$ cat src/rtl/pc_fetch_unit_pkg.sv
// Shared definitions for the instruction fetch stage: FSM encoding, instruction
// size, default reset vector and an alignment helper.
package pc_fetch_unit_pkg;

  // Fetch sequencer states.
  typedef enum logic [1:0] {
    BOOT  = 2'd0,
    FETCH = 2'd1,
    HOLD  = 2'd2,
    FAULT = 2'd3
  } fetch_state_e;

  // Every instruction is one 32-bit word, so targets must be word aligned.
  localparam int INSTR_BYTES = 4;
  localparam int ALIGN_BITS  = $clog2(INSTR_BYTES);

  // Reset vector used when the instantiating level does not override it.
  localparam logic [31:0] DEFAULT_RESET_PC = 32'h0000_0000;

  // True when the low address bits select the first byte of an instruction.
  function automatic logic is_aligned(input logic [ALIGN_BITS-1:0] low_bits);
    return low_bits == '0;
  endfunction

endpackage : pc_fetch_unit_pkg

$ cat src/rtl/pc_fetch_unit.sv
// Program counter and instruction fetch sequencer. Holds the architectural PC,
// issues fetch requests with a req/ready handshake, tracks redirects that
// arrive while a request is outstanding, and latches a sticky fault on a
// misaligned redirect target. The PC + 4 adder lives outside this block.
module pc_fetch_unit
  import pc_fetch_unit_pkg::*;
#(
  parameter int              XLEN     = 32,
  parameter logic [XLEN-1:0] RESET_PC = XLEN'(DEFAULT_RESET_PC)
) (
  input  logic            clock,
  input  logic            reset,
  input  logic [XLEN-1:0] inPCAdder,
  input  logic [XLEN-1:0] branchTarget,
  input  logic            branchTaken,
  input  logic            stall,
  input  logic            imemReady,
  output logic [XLEN-1:0] outPC,
  output logic            imemReq,
  output logic            fetchValid,
  output logic            misaligned
);

  fetch_state_e    state_q, state_d;
  logic [XLEN-1:0] pc_q, pc_d;
  logic [XLEN-1:0] saved_q, saved_d;
  logic            pending_q, pending_d;
  logic            valid_q, valid_d;
  logic            fault_q, fault_d;
  logic            bad_target;

  // A redirect whose target does not start an instruction is a fault.
  assign bad_target = branchTaken && !is_aligned(branchTarget[ALIGN_BITS-1:0]);

  // Next-state, next-PC and request logic.
  always_comb begin
    // NOTE: every signal assigned here gets a default first, so no path can
    // leave a value unassigned and infer a latch.
    state_d   = state_q;
    pc_d      = pc_q;
    saved_d   = saved_q;
    pending_d = pending_q;
    valid_d   = 1'b0;
    fault_d   = fault_q;
    imemReq   = 1'b0;

    case (state_q)
      BOOT: begin
        // One idle cycle after reset; redirects are ignored here.
        state_d = FETCH;
      end

      FETCH: begin
        // Reset abandons the outstanding request in the cycle it is sampled.
        imemReq = !reset;
        if (bad_target) begin
          state_d   = FAULT;
          fault_d   = 1'b1;
          pending_d = 1'b0;
        end else begin
          if (imemReady) begin
            if (branchTaken) begin
              // Same-cycle redirect wins; the returning word is wrong-path.
              pc_d      = branchTarget;
              pending_d = 1'b0;
            end else if (pending_q) begin
              // Drop the wrong-path word and jump to the remembered target.
              pc_d      = saved_q;
              pending_d = 1'b0;
            end else begin
              pc_d    = inPCAdder;
              valid_d = 1'b1;
            end
          end else if (branchTaken) begin
            // Request still in flight: remember the youngest target.
            saved_d   = branchTarget;
            pending_d = 1'b1;
          end
          if (stall) begin
            state_d = HOLD;
          end
        end
      end

      HOLD: begin
        if (bad_target) begin
          state_d   = FAULT;
          fault_d   = 1'b1;
          pending_d = 1'b0;
        end else begin
          if (branchTaken) begin
            saved_d   = branchTarget;
            pending_d = 1'b1;
          end
          if (!stall) begin
            // Apply any redirect before the first request after the stall.
            state_d = FETCH;
            if (branchTaken) begin
              pc_d      = branchTarget;
              pending_d = 1'b0;
            end else if (pending_q) begin
              pc_d      = saved_q;
              pending_d = 1'b0;
            end
          end
        end
      end

      FAULT: begin
        // Frozen until reset.
      end

      default: begin
        state_d = BOOT;
      end
    endcase
  end

  // State and datapath registers with synchronous reset.
  always_ff @(posedge clock) begin
    // NOTE: registers use non-blocking assignments so every flop samples the
    // values from before this edge, independent of statement order.
    if (reset) begin
      state_q   <= BOOT;
      pc_q      <= RESET_PC;
      saved_q   <= '0;
      pending_q <= 1'b0;
      valid_q   <= 1'b0;
      fault_q   <= 1'b0;
    end else begin
      state_q   <= state_d;
      pc_q      <= pc_d;
      saved_q   <= saved_d;
      pending_q <= pending_d;
      valid_q   <= valid_d;
      fault_q   <= fault_d;
    end
  end

  assign outPC      = pc_q;
  assign fetchValid = valid_q;
  assign misaligned = fault_q;

endmodule : pc_fetch_unit

$ cat config.mk
export PLATFORM = asap7
export DESIGN_NAME = pc_fetch_unit
export DESIGN_NICKNAME = d
export VERILOG_FILES = /design/src/rtl/pc_fetch_unit_pkg.sv /design/src/rtl/pc_fetch_unit.sv
export SDC_FILE = /design/constraint.sdc
export NUM_CORES = 1
export LEC_CHECK = 0
export ABC_AREA = 1
export BUFFER_PORTS_ARGS = -buffer_cell BUFx2_ASAP7_75t_R
export CORE_MARGIN = 1
export CORE_UTILIZATION = 45
export CORNER = BC
export DETAILED_ROUTE_END_ITERATION = 8
export PLACE_DENSITY = 0.68
export SLEW_MARGIN = 20
export SYNTH_ARGS = -nofsm -noshare
export SYNTH_HDL_FRONTEND = slang
export SYNTH_SLANG_ARGS = --single-unit
$ cat constraint.sdc
# times in ps, capacitances in fF
create_clock -name clock -period 474 [get_ports clock]
set_input_delay 23.7 -clock clock [delete_from_list [all_inputs] [get_ports clock]]
set_output_delay 23.7 -clock clock [all_outputs]
set_load 2 [all_outputs]
== After elaboration in Yosys (flattened, before gate mapping) ==
Cells that the tools add are included.
Widths: inputs -> output; s select.

* Output and inout port bits: 35
* Bits in registers: 69

* Bitwise logic cells: 2
* Multiplexer cells: 29
* Reduce and logical (&&, ||, !) cells: 13
* Equality and inequality tests: 10

{| class="wikitable"
|+ Operators by type and width
! cell !! count
|-
| $mux 32 || 12
|-
| $pmux 32 s2 || 2
|-
| $ne 2x2->1 const B || 5
|-
| $mux 1 || 9
|-
| $ne 3x3->1 const B || 3
|-
| $mux 2 || 4
|-
| $pmux 2 s3 || 1
|-
| $reduce_and 6->1 || 1
|-
| $reduce_or 5->1 || 1
|-
| $logic_not 2->1 || 2
|-
| $reduce_and 4->1 || 1
|-
| $reduce_and 3->1 || 1
|-
| $reduce_bool 3->1 || 1
|-
| $eq 2x1->1 const B || 1
|-
| $eq 2x2->1 const B || 1
|-
| $logic_not 1->1 || 2
|-
| $not 1->1 || 2
|-
| $pmux 1 s2 || 1
|-
| $reduce_and 2->1 || 1
|-
| $reduce_bool 2->1 || 1
|-
| $reduce_or 2->1 || 1
|-
| $logic_and 1x1->1 || 1
|}

== Depth between registers and ports, before layout ==
Gate-level depths: netlist of run 1.

* Word-level depth: 6
* Gate-level depth with buffers: 8
* Depth with buffers taken out: 7

== Worst setup path after synthesis of run 1 ==
OpenSTA, ideal clock, no wires.

* Kind: reg2reg
* From: register state_q[1]
* To: register saved_q[0]
* Setup time: 14.9 ps
* Arrival time: 160.6 ps
* Cell stages (with the launch flop): 7
* Data required time: 459.1 ps
* Setup slack: 298.5 ps
* Cells stage by stage: DFFHQNx1 -> XNOR2x2 -> NOR2x2 -> NAND2x2 -> BUFx4f -> OAI21x1 -> AOI21x1

* Cells in the longest elaborated chain, start to end: 3
* Elaborated cells on any way between the ends: 8
* Those cells by class: 5 x eq/ne; 1 x mux; 2 x reduce/logical

{| class="wikitable"
|+ Ends and longest elaborated chain
! what !! RTL line !! text
|-
| start, declared || pc_fetch_unit.sv:24 || <nowiki>fetch_state_e state_q, state_d;</nowiki>
|-
| start signal, assigned || pc_fetch_unit.sv:131 || <nowiki>state_q <= state_d;</nowiki>
|-
| $eq 2x1->1 or $eq 2x2->1 (tied branches) || pc_fetch_unit.sv:47 || <nowiki>case (state_q)</nowiki>
|-
| $ne 2x2->1 (no source line) or $reduce_bool 2->1 (tied branches) || - ||
|-
| $reduce_and 4->1 (no source line) || - ||
|-
| end signal, assigned || pc_fetch_unit.sv:133 || <nowiki>saved_q <= saved_d;</nowiki>
|-
| end, declared || pc_fetch_unit.sv:26 || <nowiki>logic [XLEN-1:0] saved_q, saved_d;</nowiki>
|}

Several ways; a longest one is shown, not always the timed one.
A chain may end at the register's enable or synchronous reset.

== Final worst setup path of run 1 ==
* From: register state_q[0]
* To: register pc_q[7] (netlist: outPC[7])

* Cells in the longest elaborated chain, start to end: 3
* Elaborated cells on any way between the ends: 10
* Those cells by class: 7 x eq/ne; 1 x mux; 2 x reduce/logical

{| class="wikitable"
|+ Ends and longest elaborated chain
! what !! RTL line !! text
|-
| $eq 2x2->1 or $eq 2x1->1 (tied branches) || pc_fetch_unit.sv:47 ||
|-
| $ne 3x3->1 (no source line) (tied with other cells) || - ||
|-
| $reduce_and 6->1 (no source line) || - ||
|-
| end signal, assigned || pc_fetch_unit.sv:132 || <nowiki>pc_q <= pc_d;</nowiki>
|-
| end, declared || pc_fetch_unit.sv:25 || <nowiki>logic [XLEN-1:0] pc_q, pc_d;</nowiki>
|}

Several ways; a longest one is shown, not always the timed one.

==> impl_metrics.csv, run 1 <==
group,metric,value,unit
outcome,status,"finished clean",
timing,final-setup-viol-count,0,
yosys,syn-num-nets,671,
timing,grt_setup_unrepaired,"false",
clock_tree,post-cts-setup-buffers,0,
floorplanning,die_width,14.4,um
timing,setup_tns,0,ps
clock_tree,insertion_delay,46,ps
final_layout,design_area,78.6,sq um
clock_tree,cts_buffers,9,
timing,finalMaxSlewViolations,0,
critical_path,start_kind,"flop",
final_layout,antenna_cells,0,
clock_tree,tritoncts,"done",
clock_tree,root_buffer,"BUFx4",
final_layout,nets,751,
critical_path,crit_type,"flop to flop",
clock_tree,htree_levels,3,
route,final_antenna_net_count,0,
timing,finClkSkew,2.14,ps
yosys,synth_cells,602,
floorplanning,std_cell_rows,45,
placed_design,place_congestion,0.540,
route,drc,0,
floorplanning,coreArea,150,sq um
placed_design,dp_hpwl,889,um
route,drtPass1Iterations,3,
timing,slew_headroom,0.262,
yosys,synth-simple-area-share,0.229,
grt,gr-total-overflow,0,
clock_tree,clk_pin_slew,15,ps
grt,grt_util_m2,0.177,
grt,grt.total_usage,0.0775,
power,powerDensity,8940,nW/um^2
power,p_total,0.703,mW
placed_design,io_buffers,103,
route,post_drt_wl_per_cell,1.62,um
clock_tree,clkSinkCount,69,
timing,tightest_slew,236,ps
floorplanning,die-area,208,sq um
route,vias,4885,
yosys,synth_comb_area_leader,"compound AO/OA/AOI/OAI gates",
yosys,synth-adder-area-share,0,
timing,period_share,0.623,
grt,top_usage_layer,"M2",
final_layout,fillCellCount,820,
timing,period_needed,295,ps
floorplanning,dieHeight,14.4,um
power,ir_drop,1830,uV
final_layout,area_delta_synth_final,12.9,%
final_layout,layout-drive-gt1-share,0.293,
route,avgViaCountPerCell,6.33,
route,finalWirelength,1.25,mm
floorplanning,boundaryPins,104,
yosys,yosysUniqueCellTypes,21,
timing,final_hold_viol_count,0,
route,drt_iter0_markers,73,
grt,grt_pass1_wl,2.12,mm
critical_path,endpoint_kind,"flop",
clock_tree,cts_buffer_depth,2,
grt,grt_pass1_vias,4768,
timing,max_freq,3390,MHz
grt,grtUsagem3,0.144,
job,maxCapViolations,0,
grt,grt_max_degree,65,
grt,m4_usage,0.0272,
critical_path,crit_required,511,ps
placed_design,placed_area,76.6,sq um
power,leakagePower,44.6,nW
yosys,avgSynthCellArea,0.116,sq um
yosys,ys_seq_area_frac,0.289,
critical_path,cp_max_fo,64,
yosys,synth_seq_cells,69,
yosys,ys_warn_count,1,
timing,hold_slack,3.58,ps
floorplanning,start_util,0.463,
hold_path,worstHoldPathType,"input port to flop",
yosys,synth_xor_area_frac,0.00230,
critical_path,arrival,332,ps
yosys,syn_area,69.6,sq um
yosys,synth_compound_area_frac,0.377,
state kept, by name, indices dropped and copies added, names as in the netlist:
register and cells:
state_q 2, fetchValid 1, pending_q 1, misaligned 1, saved_q 32, outPC 32
stage by stage:
stage	setup WS, ps	instances	util
floorplan	299	602	-
global placement	183	755	0.510
detailed placement	179	755	0.510
CTS	192	770	0.519
global route	170	772	0.523
finish	179	772	0.523
cell usage in the layout (no fill, tap or decap):
cell type and n:
AND2x2 64, AND3x1 2, AO21x1 32, AOI21x1 68, BUFx16f 2, BUFx2 108, BUFx3 4, BUFx4 9
BUFx4f 1, BUFx6f 1, DFFHQNx1 69, INVx1 73, INVx2 4, NAND2x1 37, NAND2x2 1, NAND3x1 1
NAND3x2 1, NOR2x1 68, NOR2x2 3, OA21x2 1, OAI21x1 132, XNOR2x2 1
layer usage:
metal | vias up | wire length, um
M4 | 60 | 105
M2 | 2541 | 534
M7 | - | 0
M5 | 0 | 57
M6 | 0 | 0
M3 | 206 | 552
M1 | 2078 | -
timing repair:
item / CTS / global route
hold buffers: 4 / 0
endpoints found under the hold margin: 3 / 0
gates resized for setup: 0 / 0
area by class of cell:
cell class / count / area [sq um] / area share
repair buffers: 114 / 8.94 / 0.114
well taps: 90 / 2.62 / 0.0334
flip-flops and latches: 69 / 20.1 / 0.256
multi-input cells: 411 / 42.4 / 0.539
clock buffers: 11 / 1.11 / 0.0141
inverters: 77 / 3.43 / 0.0436
critical path, stage by stage (launching register included):
cell	delay [ps]
DFFHQNx1	46
INVx2	14
NOR2x2	46
OAI21x1	26
NAND3x2	88
OAI21x1	19
NOR2x1	11
synthesized netlist by cell type:
master    count  share of area
NOR2x1       69          0.087
AND3x1        2         0.0025
NAND3x2       1         0.0042
BUFx5         1         0.0017
OAI21x1     132           0.22
AND2x2       64          0.080
BUFx2        23          0.024
BUFx6f        1         0.0021
AO21x1       32          0.040
DFFHQNx1     69           0.29
NAND3x1       1         0.0023
BUFx3        17          0.021
BUFx4f        3         0.0050
INVx2         3         0.0025
NOR2x2        2         0.0042
XNOR2x2       1         0.0023
NAND2x1      37          0.046
NAND2x2       1         0.0021
OA21x2        1         0.0015
AOI21x1      68           0.11
INVx1        74          0.046
where the power goes:
group	switching (mW)	internal, mW	leakage (nW)
combinational	0.159	0.125	32.6
clock	0.0713	0.0531	0.815
sequential	0.0232	0.271	11.2
kinds of logic after synthesis:
logic type / count (synthesis)
AND/OR/NAND/NOR: 177
XOR/XNOR: 1
AO/OA/AOI/OAI: 233
buffers and inverters: 122
flip-flops: 69
path summary, 6_finish.rpt:
check,slack (ps),from,end,depth (start not counted)
min,4,stall,state_q[0]$_SDFFE_PP0P_,3
min reg2reg,38,saved_q[27]$_SDFFE_PP0P_,saved_q[27]$_SDFFE_PP0P_,1
max,179,state_q[0]$_SDFFE_PP0P_,outPC[7]$_SDFFE_PP0P_,6
max reg2reg,179,state_q[0]$_SDFFE_PP0P_,outPC[7]$_SDFFE_PP0P_,6
Power figures use the tool's default switching activity.
==> run 2: changes to the inputs <==
--- a/config.mk
+++ b/config.mk
@@ -11,7 +11,7 @@
 export CORE_UTILIZATION = 45
 export CORNER = BC
 export DETAILED_ROUTE_END_ITERATION = 8
-export PLACE_DENSITY = 0.68
+export PLACE_DENSITY = 0.71
 export SLEW_MARGIN = 20
 export SYNTH_ARGS = -nofsm -noshare
 export SYNTH_HDL_FRONTEND = slang
==> constraint.sdc (replaced) <==
# times in ps, capacitances in fF
create_clock -name clock -period 250 [get_ports clock]
set_input_delay 12.5 -clock clock [delete_from_list [all_inputs] [get_ports clock]]
set_output_delay 12.5 -clock clock [all_outputs]
set_load 2 [all_outputs]
==> impl_metrics.csv, run 2 (synthesis gave the netlist of run 1 again) <==
group,metric,value,unit
outcome,status,"finished clean",
route,dr_wl_m3,569,um
clock_tree,cts_buffers,9,
timing,final-setup-viol-count,0,
job,maxCapViolations,0,
final_layout,antenna_cells,0,
floorplanning,die_width,14.4,um
power,leakagePower,46.6,nW
route,drtPass1Iterations,3,
power,combPwrFrac,0.398,
placed_design,dp.cells,764,
critical_path,cp_max_fo,30,
floorplanning,boundaryPins,104,
route,finalWirelength,1.27,mm
floorplanning,coreArea,150,sq um
route,drc,0,
critical_path,arrival,233,ps
grt,gr-total-overflow,0,
final_layout,final_cell_mix,"145 x BUFx2, 132 x OAI21x1, 73 x INVx1, 69 x DFFHQNx1",
route,vias,5022,
route,wl_m4,102,um
clock_tree,htree_levels,3,
timing,max_freq,5080,MHz
final_layout,area_delta_synth_final,17.6,%
clock_tree,tritoncts,"done",
critical_path,endpoint_kind,"flop",
route,drt-m2-wl,531,um
clock_tree,post-cts-setup-buffers,0,
placed_design,dp_hpwl,948,um
timing,final_hold_viol_count,0,
floorplanning,die-area,208,sq um
final_layout,nets,793,
placed_design,place_congestion,0.543,
final_layout,post-route-util,0.545,
route,final_antenna_net_count,0,
timing,slew_headroom,0.504,
grt,grt_pass1_wl,2.19,mm
final_layout,layout-drive-gt1-share,0.338,
clock_tree,insertion_delay,45,ps
clock_tree,root_buffer,"BUFx4",
clock_tree,clk_pin_slew,16,ps
critical_path,crit_type,"flop to flop",
power,pwr-share-clk,0.193,
grt,grt_max_degree,43,
power,p_total,1.37,mW
floorplanning,start_util,0.463,
timing,setup_ws,53.1,ps
power,powerDensity,16700,nW/um^2
placed_design,dp_slack,57.4,ps
clock_tree,cts_buffer_depth,2,
power,cellInternalPower,0.875,mW
timing,tightest_slew,159,ps
timing,setup_tns,0,ps
timing,finClkSkew,2.01,ps
grt,grt_pass1_vias,4977,
power,ir_drop,3560,uV
final_layout,final_cells,818,
timing,finalMaxSlewViolations,0,
final_layout,final_common_cell,"BUFx2",
floorplanning,dieHeight,14.4,um
route,drt_iter0_markers,81,
placed_design,io_buffers,103,
timing,period_needed,197,ps
route,avgViaCountPerCell,6.14,
floorplanning,std_cell_rows,45,
grt,grt.total_usage,0.0786,
hold_path,worstHoldPathType,"input port to flop",
critical_path,crit_required,286,ps
power,pwr-share-seq,0.409,
critical_path,start_kind,"flop",
route,post_drt_wl_per_cell,1.55,um
power,switching_share,0.360,
timing,period_share,0.788,
timing,grt_setup_unrepaired,"false",
power,switchingPower,0.492,mW
clock_tree,clkSinkCount,69,
[run 2: cell types whose count changed in the layout (fill, tap and decap cells not counted)]
| cell | before | now |
|---|---|---|
| BUFx2 | 108 | 145 |
| BUFx3 | 4 | 9 |
| INVx3 | 0 | 1 |
| BUFx4f | 1 | 2 |
| BUFx6f | 1 | 5 |
| BUFx16f | 2 | 0 |
[run 2: per-stage QoR]
stage | cell area (sq um) | hold WS [ps]
6_report | 81.9 | 1.42
5_1_grt | 81.9 | 0.147
4_1_cts | 81.9 | 0.0841
3_5_place_dp | 77.6 | 26.8
3_3_place_gp | 77.6 | 26.9
2_1_floorplan | 69.6 | 7.23
[run 2: repair_timing]
item,CTS,global route
hold buffers,39,0
resized for setup,0,0
hold endpoints to repair,35,0
[run 2: critical path: stages, from the launching register on]
cell      delay [ps]
DFFHQNx1          46
INVx2             14
NAND2x1           18
INVx1             15
NAND2x1           16
NAND3x2           10
BUFx6f            22
AND2x2            26
NOR2x1             8
[run 2: final timing paths]
path / from / to / slack, ps / depth (start not counted)
worst min register to register: saved_q[22]$_SDFFE_PP0P_ / saved_q[22]$_SDFFE_PP0P_ / 38 / 1
worst max register to register: state_q[0]$_SDFFE_PP0P_ / outPC[24]$_SDFFE_PP0P_ / 53 / 8
worst max-delay path: state_q[0]$_SDFFE_PP0P_ / outPC[24]$_SDFFE_PP0P_ / 53 / 8
worst min-delay path: reset / state_q[0]$_SDFFE_PP0P_ / 1 / 4
[run 2: cell type report]
cell class	count	area, sq um
Timing Repair Buffer	156	11.9
Tap cell	90	2.62
Multi-Input combinational cell	411	42.4
Sequential cell	69	20.1
Fill cell	825	68.4
Clock buffer	14	1.37
Clock inverter	1	0.0729
Inverter	77	3.43
[run 2: power groups by stage]
stage	Sequential [mW]	Combinational, mW	Clock (mW)
after floorplan	0.568	0.448	0
after global placement	0.573	0.526	0
after detailed placement	0.573	0.532	0
after CTS	0.559	0.547	0.270
after global routing	0.562	0.571	0.282
final	0.559	0.543	0.264
[run 2: layer usage]
metal | GRT usage | part of all wire | vias up
M1 | - | - | 2166
M2 | 0.188 | 0.42 | 2581
M3 | 0.140 | 0.45 | 212
M4 | 0.0243 | 0.080 | 63
M5 | 0.0332 | 0.050 | 0
M6 | 0 | 0 | 0
M7 | 0 | 0 | -
==> run 3: changes to the inputs <==
==> constraint.sdc (replaced) <==
# times in ps, capacitances in fF
create_clock -name clock -period 170 [get_ports clock]
set_input_delay 8.5 -clock clock [delete_from_list [all_inputs] [get_ports clock]]
set_output_delay 8.5 -clock clock [all_outputs]
set_load 2 [all_outputs]
==> impl_metrics.csv, run 3 (synthesis gave the netlist of run 1 again) <==
group,metric,value,unit
route,dr_wl_m3,674,um
timing,setup_tns,-609,ps
route,wl_m4,110,um
power,ir_drop,6640,uV
final_layout,fillCellCount,764,
floorplanning,die-area,208,sq um
clock_tree,clk_pin_slew,18,ps
final_layout,final_cells,894,
route,avgViaCountPerCell,6.15,
critical_path,crit_path_cell_trace,"INVx2, NAND2x1, INVx1, BUFx3, NAND2x2, NAND2x2, BUFx12f, BUFx6f, AOI21x1",
final_layout,antenna_cells,0,
clock_tree,cts_buffer_depth,2,
floorplanning,coreArea,150,sq um
clock_tree,tritoncts,"done",
timing,setup_ws,-12.8,ps
timing,period_share,1.08,
placed_design,dp_slack,-16.7,ps
route,drc,0,
floorplanning,boundaryPins,104,
timing,hold_slack,1.63,ps
floorplanning,start_util,0.463,
final_layout,design_area,91.8,sq um
route,finalWirelength,1.45,mm
final_layout,nets,868,
critical_path,crit_path_frequent_cell,"NAND2x2",
timing,grt_setup_unrepaired,"true",
outcome,status,"complete, but fails checks",
placed_design,dp_hpwl,999,um
clock_tree,htree_levels,3,
timing,slew_headroom,0.749,
timing,tightest_slew,80.3,ps
critical_path,cp_max_fo,18,
timing,finClkSkew,2.80,ps
clock_tree,clkSinkCount,69,
critical_path,arrival,220,ps
grt,grt_max_degree,79,
grt,grt_pass1_vias,5294,
critical_path,start_kind,"flop",
floorplanning,dieHeight,14.4,um
clock_tree,insertion_delay,47,ps
route,final_antenna_net_count,0,
final_layout,area_delta_synth_final,31.8,%
final_layout,final_common_cell,"BUFx2",
clock_tree,root_buffer,"BUFx4",
floorplanning,std_cell_rows,45,
critical_path,crit_buf_inv,5,
timing,period_needed,183,ps
floorplanning,die_width,14.4,um
clock_tree,cts_buffers,9,
grt,grt.total_usage,0.0876,
critical_path,cp_slowest_cell,"DFFHQNx1",
hold_path,worstHoldPathType,"input port to flop",
route,drt-m2-wl,597,um
placed_design,dp.cells,782,
power,p_total,2.31,mW
timing,final-setup-viol-count,64,
timing,finalMaxSlewViolations,0,
route,vias,5499,
critical_path,endpoint_kind,"flop",
critical_path,cp_top_family,"buffers and inverters",
critical_path,cpPeakStageDelay,47,ps
placed_design,placed_area,80.1,sq um
critical_path,crit_required,207,ps
grt,grt_pass1_wl,2.40,mm
route,drtPass1Iterations,3,
timing,max_freq,5470,MHz
final_layout,layout-drive-gt1-share,0.403,
grt,gr-total-overflow,0,
placed_design,place_congestion,0.552,
power,leakagePower,57.4,nW
outcome,violations,"negative setup slack",
placed_design,io_buffers,103,
timing,final_hold_viol_count,0,
final_layout,final_cell_mix,"182 x BUFx2, 132 x OAI21x1, 73 x INVx1, 69 x DFFHQNx1, 68 x AOI21x1",
job,maxCapViolations,0,
route,drt_iter0_markers,52,
power,powerDensity,25200,nW/um^2
critical_path,crit_type,"flop to flop",
final_layout,post-route-util,0.611,
route,post_drt_wl_per_cell,1.62,um
-- run 3: cell type report --
type	instances	area (sq um)	share of cell area
multi-input combinational	411	43.0	0.468
timing repair buffer	231	20.5	0.224
sequential	69	20.1	0.219
inverter	77	3.43	0.0373
tap	90	2.62	0.0286
clock buffer	15	2.01	0.0219
clock inverter	1	0.0729	0.000794
-- run 3: repair_timing --
item / in CTS / in global routing
pin swaps: 14 / 8
hold buffers: 74 / 4
endpoints found under the hold margin: 68 / 4
gates cloned: 4 / 0
setup endpoints to repair: 51 / 66
setup buffers: 11 / 4
gates resized for setup: 29 / 10
-- run 3: final timing paths --
| kind | cells after the start | slack (ps) | to | startpoint |
|---|---|---|---|---|
| worst max-delay path | 9 | -13 | saved_q[19]$_SDFFE_PP0P_ | state_q[0]$_SDFFE_PP0P_ |
| worst min-delay path | 5 | 2 | saved_q[22]$_SDFFE_PP0P_ | branchTarget[22] |
| worst min register to register | 1 | 38 | saved_q[2]$_SDFFE_PP0P_ | saved_q[2]$_SDFFE_PP0P_ |
| worst max register to register | 9 | -13 | saved_q[19]$_SDFFE_PP0P_ | state_q[0]$_SDFFE_PP0P_ |
-- run 3: report_power, final --
part | leakage (nW) | switching, mW | internal (mW) | total, mW
clock | 1.72 | 0.226 | 0.296 | 0.523
sequential | 11.2 | 0.0673 | 0.755 | 0.822
combinational | 44.5 | 0.493 | 0.476 | 0.969
-- run 3: per-layer routing --
| layer | share of wire | vias to the layer above | track usage |
|---|---|---|---|
| M6 | 0 | 0 | 0 |
| M4 | 0.076 | 63 | 0.0266 |
| M3 | 0.47 | 252 | 0.164 |
| M7 | 0 | - | 0 |
| M2 | 0.41 | 2867 | 0.204 |
| M1 | - | 2317 | - |
| M5 | 0.045 | 0 | 0.0344 |
-- run 3: tightest hold or removal path: stages --
cell     delay [ps]
BUFx2            11
BUFx2            13
AO21x1           15
OAI21x1           9
AOI21x1           6
